--- config.mk ---
export PLATFORM = asap7
export DESIGN_NAME = div_share_ctrl
export DESIGN_NICKNAME = d
export VERILOG_FILES = /design/src/rtl/div_share_ctrl.sv
export SDC_FILE = /design/constraint.sdc
export NUM_CORES = 1
export LEC_CHECK = 0
export BUFFER_PORTS_ARGS = -buffer_cell BUFx2_ASAP7_75t_R
export CORE_MARGIN = 1.2
export CORE_UTILIZATION = 50
export CORNER = BC
export CTS_CLUSTER_DIAMETER = 25
export CTS_CLUSTER_SIZE = 14
export DETAILED_ROUTE_END_ITERATION = 10
export PLACE_DENSITY = 0.77
export SLEW_MARGIN = 40
export SYNTH_ARGS = -nofsm -noshare
export SYNTH_HDL_FRONTEND = slang
export SYNTH_SLANG_ARGS = --single-unit
export TNS_END_PERCENT = 10
--- constraint.sdc ---
# times in ps, capacitances in fF
create_clock -name clk -period 250 [get_ports clk]
set_clock_uncertainty 10 [all_clocks]
set_input_delay 50 -clock clk [delete_from_list [all_inputs] [get_ports clk]]
set_output_delay 50 -clock clk [all_outputs]
set_load 5 [all_outputs]
--- src/rtl/div_share_ctrl.sv ---
// Shared unsigned divider for two requesters. A round-robin arbiter grants
// one request at a time; the granted operands are divided by a restoring
// shift-subtract engine that produces one quotient bit per cycle.
module div_share_ctrl #(
  parameter int unsigned WIDTH = 8
) (
  input  logic             clk,
  input  logic             rst,
  input  logic             req0,
  input  logic [WIDTH-1:0] dividend0,
  input  logic [WIDTH-1:0] divisor0,
  input  logic             req1,
  input  logic [WIDTH-1:0] dividend1,
  input  logic [WIDTH-1:0] divisor1,
  output logic [1:0]       gnt,
  output logic             busy,
  output logic             done,
  output logic             done_id,
  output logic [WIDTH-1:0] quotient,
  output logic [WIDTH-1:0] remainder,
  output logic             div_by_zero
);

  localparam int unsigned CNT_W = $clog2(WIDTH + 1);

  typedef enum logic [1:0] {IDLE, CALC, DONE} state_t;

  state_t           state, state_nxt;
  logic             last;
  logic [CNT_W-1:0] cnt;
  logic [WIDTH-1:0] dvd;       // dividend bits shift out, quotient bits shift in
  logic [WIDTH-1:0] dvs;
  logic [WIDTH:0]   prem;      // partial remainder, one bit wider than operands
  logic [WIDTH:0]   trial;
  logic [WIDTH:0]   prem_nxt;
  logic [WIDTH-1:0] dvd_nxt;
  logic             qbit;
  logic             gnt_id;
  logic             any_gnt;
  logic             last_iter;
  logic [WIDTH-1:0] sel_dvd;
  logic [WIDTH-1:0] sel_dvs;

  // Round-robin arbiter: on a tie, the requester other than `last` wins.
  // Gated by rst so the grant reads zero while reset is asserted.
  always_comb begin
    gnt = 2'b00;
    if (state == IDLE && !rst) begin
      if (req0 && (!req1 || last)) begin
        gnt = 2'b01;
      end else if (req1) begin
        gnt = 2'b10;
      end
    end
  end

  assign gnt_id    = gnt[1];
  assign any_gnt   = |gnt;
  assign sel_dvd   = gnt_id ? dividend1 : dividend0;
  assign sel_dvs   = gnt_id ? divisor1 : divisor0;
  assign last_iter = (cnt == CNT_W'(WIDTH - 1));

  // One restoring-division step: shift in the next dividend bit, subtract if it fits.
  always_comb begin
    trial    = {prem[WIDTH-1:0], dvd[WIDTH-1]};
    qbit     = (trial >= {1'b0, dvs});
    prem_nxt = qbit ? (trial - {1'b0, dvs}) : trial;
    dvd_nxt  = (dvd << 1) | WIDTH'(qbit);
  end

  // Next-state logic and status outputs.
  always_comb begin
    state_nxt = state;
    unique case (state)
      IDLE: if (any_gnt) state_nxt = (sel_dvs == '0) ? DONE : CALC;
      CALC: if (last_iter) state_nxt = DONE;
      DONE: state_nxt = IDLE;
      default: state_nxt = IDLE;
    endcase
  end

  assign busy = (state != IDLE);
  assign done = (state == DONE);

  // State register.
  always_ff @(posedge clk or posedge rst) begin
    if (rst) state <= IDLE;
    else     state <= state_nxt;
  end

  // Operand capture, iteration datapath and result registers.
  always_ff @(posedge clk or posedge rst) begin
    if (rst) begin
      last        <= 1'b1;
      done_id     <= 1'b0;
      cnt         <= '0;
      dvd         <= '0;
      dvs         <= '0;
      prem        <= '0;
      quotient    <= '0;
      remainder   <= '0;
      div_by_zero <= 1'b0;
    end else if (state == IDLE && any_gnt) begin
      last    <= gnt_id;
      done_id <= gnt_id;
      dvd     <= sel_dvd;
      dvs     <= sel_dvs;
      prem    <= '0;
      cnt     <= '0;
      if (sel_dvs == '0) begin
        quotient    <= '1;
        remainder   <= sel_dvd;
        div_by_zero <= 1'b1;
      end
    end else if (state == CALC) begin
      prem <= prem_nxt;
      dvd  <= dvd_nxt;
      cnt  <= cnt + CNT_W'(1);
      if (last_iter) begin
        quotient    <= dvd_nxt;
        remainder   <= prem_nxt[WIDTH-1:0];
        div_by_zero <= 1'b0;
      end
    end
  end

endmodule

==> results.toml, run 1 <==
[floorplanning]
ios = 58
die_h_um = 12.09
die_w_um = 12.09
die-area_um2 = 146.0
start_util = 0.5164
core_um2 = 90.83
num_rows = 35

[power]
vdd_ir_drop_max_uv = 10650
leakage_nw = 29.74
seqPwrFrac = 0.275
power_density_mw_per_mm2 = 41450
internal-power_w = 0.001358
clockPowerShare = 0.063
switchingPower_w = 0.001006
switching_share = 0.4256
pwr-share-comb = 0.662
total_power_w = 0.002364

[yosys]
yosysWarnings = 1
yosys_register_bits = 49
synthDistinctLibCells = 42
synth_largest_area_cell = "DFFASRHQNx1"
synth_area_um2 = 46.90
synth_top_area_frac = 0.3960
ys_async_sr_fraction = 1.000
yosys.area_share.simple = 0.1647
ys.flop_type = "DFFASRHQNx1"
synth_comb_area_leader = "compound AO/OA/AOI/OAI gates"
yosysSeqAreaShare = 0.3960
syn_area_per_cell_um2 = 0.1417
ys_top_cells_by_area = "DFFASRHQNx1 40%, AO21x1 6.0%, OA21x2 4.8%"
synthAdderAreaFrac = 0.007150
syn_inst = 331
synth_compound_area_frac = 0.3084
synth_xor_area_frac = 0.04818

[drt]
viasPerCell = 6.992
drt-initial-drc-count = 118
wl_per_cell_um = 1.992
drc_errors = 0
dr.pass1.iters = 4
via_count = 3664
drt-total-wl_um = 1044
drtAntennaViolNets = 0

[layout]
layout.area.seq_um2 = 18.57
multi_input_area_um2 = 25.12
syn2layout_area_growth_pct = 21.57
final_area_um2 = 57.02
num-fill-cells = 498
n_antenna_cell = 0
fin_nets = 490
drive_above_1_share = 0.3943

[critical_path]
r2r_slack_ps = 5
cp_data_required_time_ps = 268
end_kind = "flip-flop"
rr_startpoint = "dvs[5]"
crit_end = "remainder[2]"
cp-start-kind = "flip-flop"
crit_arrival_ps = 263
r2r_end = "remainder[2]"
crit_start = "dvs[5]"
path_max_fanout = 9
critPathKind = "flip-flop to flip-flop"
ff2ff_path_depth = 8

[sta]
fmaxAchievable_ghz = 4.078
max_slew.worst_pin.slew_ps = 136.5
timing.hold.ws_ps = 8.983
period_share = 0.9809
fin_crit_ps = 245.2
hold_viol = 0
slew_violations = 0
rsz0062_at_grt = "false"
setup-violations-final = 0
relSlewSlack = 0.5735

[global_route]
grt_pass1_vias = 3418
grt_pass1_wl_um = 1652
grt_start_max_net_pins = 48
grt-ovfl-total = 0
grt.total_usage = 0.08538

[clocking]
path_clk_slew_ps = 33
clock_path_buffers = 2
clock_latency_ps = 42
clock_sinks = 49
cts_buffers = 5
cts_tree = "done"
htree_levels = 2
root_buffer = "BUFx2"

[placed_design]
hpwl_um = 826
post_dp_cell_area_um2 = 55.54
place_congestion = 0.5879
port_buffers = 57

[min_path]
hold_path_class = "primary input to asynchronous set/reset pin"

[outcome]
status = "complete, no violations"

[flow_run]
drv_cap = 0
[critical path, stage by stage, from the launching register on]
cell	delay, ps
DFFASRHQNx1	52
XNOR2x2	26
AND3x4	21
AND4x1	22
AOI221x1	17
BUFx6f	19
OA211x2	29
AO211x2	20
AOI22x1	11
[final cells by class]
type / instances / share of cell area
clock buffer: 6 / 0.009460
clock inverter: 2 / 0.002813
inverter: 37 / 0.02889
multi-input combinational: 225 / 0.4406
sequential: 49 / 0.3257
tap: 70 / 0.03580
tie: 49 / 0.03759
timing repair buffer: 86 / 0.1192
[cells in the final DEF (no fill, tap or decap), types with 2 or more instances in the layout]
master / instances
TIEHIx1: 49
BUFx2: 63
OR3x1: 9
XNOR2x2: 11
OA21x2: 22
AO32x1: 5
AO211x2: 2
NAND2x1: 15
AOI211x1: 2
INVx1: 36
OR4x1: 5
DFFASRHQNx1: 49
AO22x1: 6
BUFx3: 26
AOI22x1: 11
AO21x1: 31
XOR2x2: 2
INVx3: 2
NAND2x2: 2
OR2x2: 4
AOI221x1: 2
BUFx6f: 2
AND2x2: 19
OA33x2: 3
AOI21x1: 10
OA22x2: 4
OAI21x1: 15
OA211x2: 7
AND3x1: 15
AO221x1: 3
NOR2x1: 8
[synthesized netlist by cell type, types with 2 or more instances]
cell type    instances
AO22x1               6
OA33x2               3
OR3x1                9
BUFx6f               3
AND3x1              15
AO32x1               5
INVx1               36
AO211x2              2
AOI211x1             2
NAND2x1             16
OR2x2                5
OA21x2              22
AO221x1              3
NOR2x1               9
OR4x1                5
XNOR2x2             11
DFFASRHQNx1         49
AOI21x1             10
BUFx3                2
OA22x2               4
AO21x1              32
XOR2x2               2
AND2x2              19
AOI22x1             11
OAI21x1             14
BUFx2               13
AOI221x1             2
OA211x2              7
[power groups by stage]
stage          clock network, W  registers (W)  logic [W]
2_1_floorplan                 0       0.000653    0.00125
6_report               0.000149       0.000650    0.00156
3_5_place_dp                  0       0.000660    0.00150
5_1_grt                0.000157       0.000660    0.00162
3_3_place_gp                  0       0.000656    0.00149
4_1_cts                0.000150       0.000650    0.00154
[metal layers]
metal  wire, um  GRT usage
M6            0          0
M7            0          0
M2          357     0.2017
M4          123    0.01883
M3          505     0.1658
M5           57    0.03216
[logic make-up (layout without fill, tap and decap cells)]
family	count (synthesis)	after routing
flip-flops	49	49
AO/OA/AOI/OAI	124	125
XOR/XNOR	14	14
AND/OR/NAND/NOR	84	84
buffers and inverters	57	131
other	1	49
adder cells (fa/ha/maj)	2	2
[through the flow]
| step | setup TNS [ps] | util | std cells | setup slack, ps |
|---|---|---|---|---|
| finish | 0 | 0.6278 | 524 | 4.774 |
| global route | 0 | 0.6278 | 524 | 0.4572 |
| CTS | 0 | 0.6250 | 523 | 0.9257 |
| detailed placement | -3.728 | 0.6114 | 511 | -2.723 |
| global placement | 0 | 0.6114 | 511 | 1.504 |
| floorplan | -7.784 | - | 379 | -2.652 |
[state kept, by name, summed over array words and instances (netlist names)]
name         count
div_by_zero      1
cnt              4
prem             8
dvs              8
last             1
quotient         8
state            2
dvd              8
done_id          1
remainder        8
[worst min path at each step]
stage | to | slack [ps]
after global routing | done_id | 8
after CTS | done_id | 8
after detailed placement | remainder[7] | 29
after floorplan | remainder[2] | 27
final | done_id | 9
after global placement | remainder[7] | 28
[timing repair]
action,in CTS,in global routing
setup buffers,2,1
cloned,1,0
pin swaps,0,1
hold buffers,1,0
resized for setup,2,2
endpoints found under the hold margin,2,0
setup endpoints to repair,12,12
Power figures use the tool's default switching activity.
==> run 2, diff against run 1 <==
--- a/config.mk
+++ b/config.mk
@@ -13,6 +13,7 @@
 export CTS_CLUSTER_SIZE = 14
 export DETAILED_ROUTE_END_ITERATION = 10
 export PLACE_DENSITY = 0.77
+export SETUP_SLACK_MARGIN = 40.0
 export SLEW_MARGIN = 40
 export SYNTH_ARGS = -nofsm -noshare
 export SYNTH_HDL_FRONTEND = slang
==> run 2 against run 1 <==
  * Sequential share of layout area is 0.64 points lower
  * Non-clock buffer count is 11 higher
  * Core utilization is 1.3 points higher
  * Routed wire length is 2.0% higher
  * Flip-flop and latch count stayed put
  * Final cell count is 2.3% higher
  * Hold slack worse by 0.42 ps
  * Clock-buffer cell count stayed put
  * Critical endpoint is now prem[4]
  * Highest routed layer unchanged
==> results.toml, run 2 (synthesis gave the netlist of run 1 again) <==
[outcome]
status = "complete, no violations"

[placed_design]
placed_cells = 511
hpwl_um = 826
port_buffers = 57
place_congestion = 0.5879
preCtsSetupSlack_ps = -2.723

[flow_run]
drv_cap = 0

[sta]
period_share = 0.9742
rsz0062_at_grt = "true"
setup-violations-final = 0
fin_crit_ps = 243.5
fmaxAchievable_ghz = 4.106
tns_ps = 0
setup_ws_ps = 6.456
max_slew.worst_pin.slew_ps = 141.8
relSlewSlack = 0.5570
hold_viol = 0
slew_violations = 0

[clocking]
clock_latency_ps = 42
cts_tree = "done"
clock_sinks = 49
root_buffer = "BUFx2"
cts_buffers = 5
path_clk_slew_ps = 34
clock_path_buffers = 2
htree_levels = 2

[global_route]
grt_start_max_net_pins = 48
grt_pass1_wl_um = 1695
grt_pass1_vias = 3504
grt.total_usage = 0.08775
grt-ovfl-total = 0

[power]
total_power_w = 0.002419
seqPwrFrac = 0.266
clockPowerShare = 0.062
switchingPower_w = 0.001026
power_density_mw_per_mm2 = 41600
vdd_ir_drop_max_uv = 10700
pwr-share-comb = 0.672
internal-power_w = 0.001393
switching_share = 0.4241
leakage_nw = 30.73

[critical_path]
cp_data_required_time_ps = 283
crit_buf_inv = 1
crit_chain = "XNOR2x2 -> AND3x4 -> AND4x1 -> AOI221x1 -> BUFx6f -> OA211x2 -> AO22x2 -> AO32x1"
critPathMaxStageDelay_ps = 52
critPathKind = "flip-flop to flip-flop"
cp.depth = 8
cpLargestDelayFamily = "compound AO/OA/AOI/OAI gates"
cp-start-kind = "flip-flop"
end_kind = "flip-flop"
path_max_fanout = 9
crit_arrival_ps = 276
ff2ff_path_depth = 8
cp_slowest_cell = "DFFASRHQNx1"

[layout]
syn2layout_area_growth_pct = 24.00
drive_above_1_share = 0.4099
fin_nets = 502
final_cell_mix = "62 x BUFx2, 49 x DFFASRHQNx1, 49 x TIEHIx1, 38 x BUFx3, 35 x INVx1"
n_antenna_cell = 0
layoutNonFillerInstCount = 536
layout_commonest_cell = "BUFx2"

[drt]
viasPerCell = 6.909
dr.pass1.iters = 4
drt-total-wl_um = 1065
wl_per_cell_um = 1.987
drc_errors = 0
drtAntennaViolNets = 0
via_count = 3703
drt-initial-drc-count = 109

[floorplanning]
num_rows = 35
ios = 58
die_h_um = 12.09
die_w_um = 12.09
start_util = 0.5164
core_um2 = 90.83
die-area_um2 = 146.0

[min_path]
hold_path_class = "primary input to asynchronous set/reset pin"
run 2: cell types whose count changed in the layout (fill, tap and decap cells not counted):
cell     previous run  this run
AOI22x1            11        12
INVx2               0         1
BUFx2              63        62
BUFx3              26        38
INVx1              36        35
run 2: power groups by stage:
stage / clock network (W) / logic, W / registers (W)
floorplan: 0 / 0.00125 / 0.000653
global placement: 0 / 0.00149 / 0.000656
detailed placement: 0 / 0.00150 / 0.000660
CTS: 0.000150 / 0.00160 / 0.000644
global route: 0.000157 / 0.00168 / 0.000653
finish: 0.000149 / 0.00163 / 0.000644
run 2: path summary, 6_finish.rpt:
| check | start | end | slack, ps |
|---|---|---|---|
| max reg2reg | dvs[5] | prem[4] | 6 |
| max in group asynchronous | rst | dvs[2] | 138 |
| min | rst | done_id | 9 |
| min reg2reg | remainder[7] | remainder[7] | 28 |
| max | dvs[5] | prem[4] | 6 |
| min in group clk | dividend1[3] | dvd[3] | 10 |
run 2: final cells by class:
type,count,area [um^2]
Fill cell,491,32.67
Multi-Input combinational cell,226,25.27
Sequential cell,49,18.57
Timing Repair Buffer,97,7.771
Tie cell,49,2.143
Tap cell,70,2.041
Inverter,37,1.662
Clock buffer,6,0.5395
Clock inverter,2,0.1604
run 2: metrics by stage:
step | hold slack [ps] | instance area, um^2 | util
finish | 8.560 | 58.16 | 0.6403
global route | 7.334 | 58.16 | 0.6403
CTS | 7.385 | 57.90 | 0.6374
detailed placement | 28.76 | 55.54 | 0.6114
global placement | 28.46 | 55.54 | 0.6114
floorplan | 27.12 | 49.02 | -
run 2: repair_timing:
action,CTS,global route
endpoints found under the setup margin,36,47
resized for setup,6,0
setup buffers,11,3
cloned,2,0
endpoints found under the hold margin,2,0
hold buffers,1,0
pin swaps,4,1
run 2: worst register-to-register path, stage delays in order, from the launching register on:
cell         delay (ps)
DFFASRHQNx1          52
XNOR2x2              26
AND3x4               22
AND4x1               22
AOI221x1             17
BUFx6f               20
OA211x2              30
AO22x2               21
AO32x1               24
run 2: metal layers:
| layer | vias to the layer above | wire (um) | track usage |
|---|---|---|---|
| M3 | 310 | 523 | 0.1759 |
| M4 | 50 | 131 | 0.02232 |
| M7 | - | 0 | 0 |
| M2 | 1959 | 355 | 0.1998 |
| M5 | 0 | 54 | 0.03105 |
| M1 | 1384 | - | - |
| M6 | 0 | 0 | 0 |
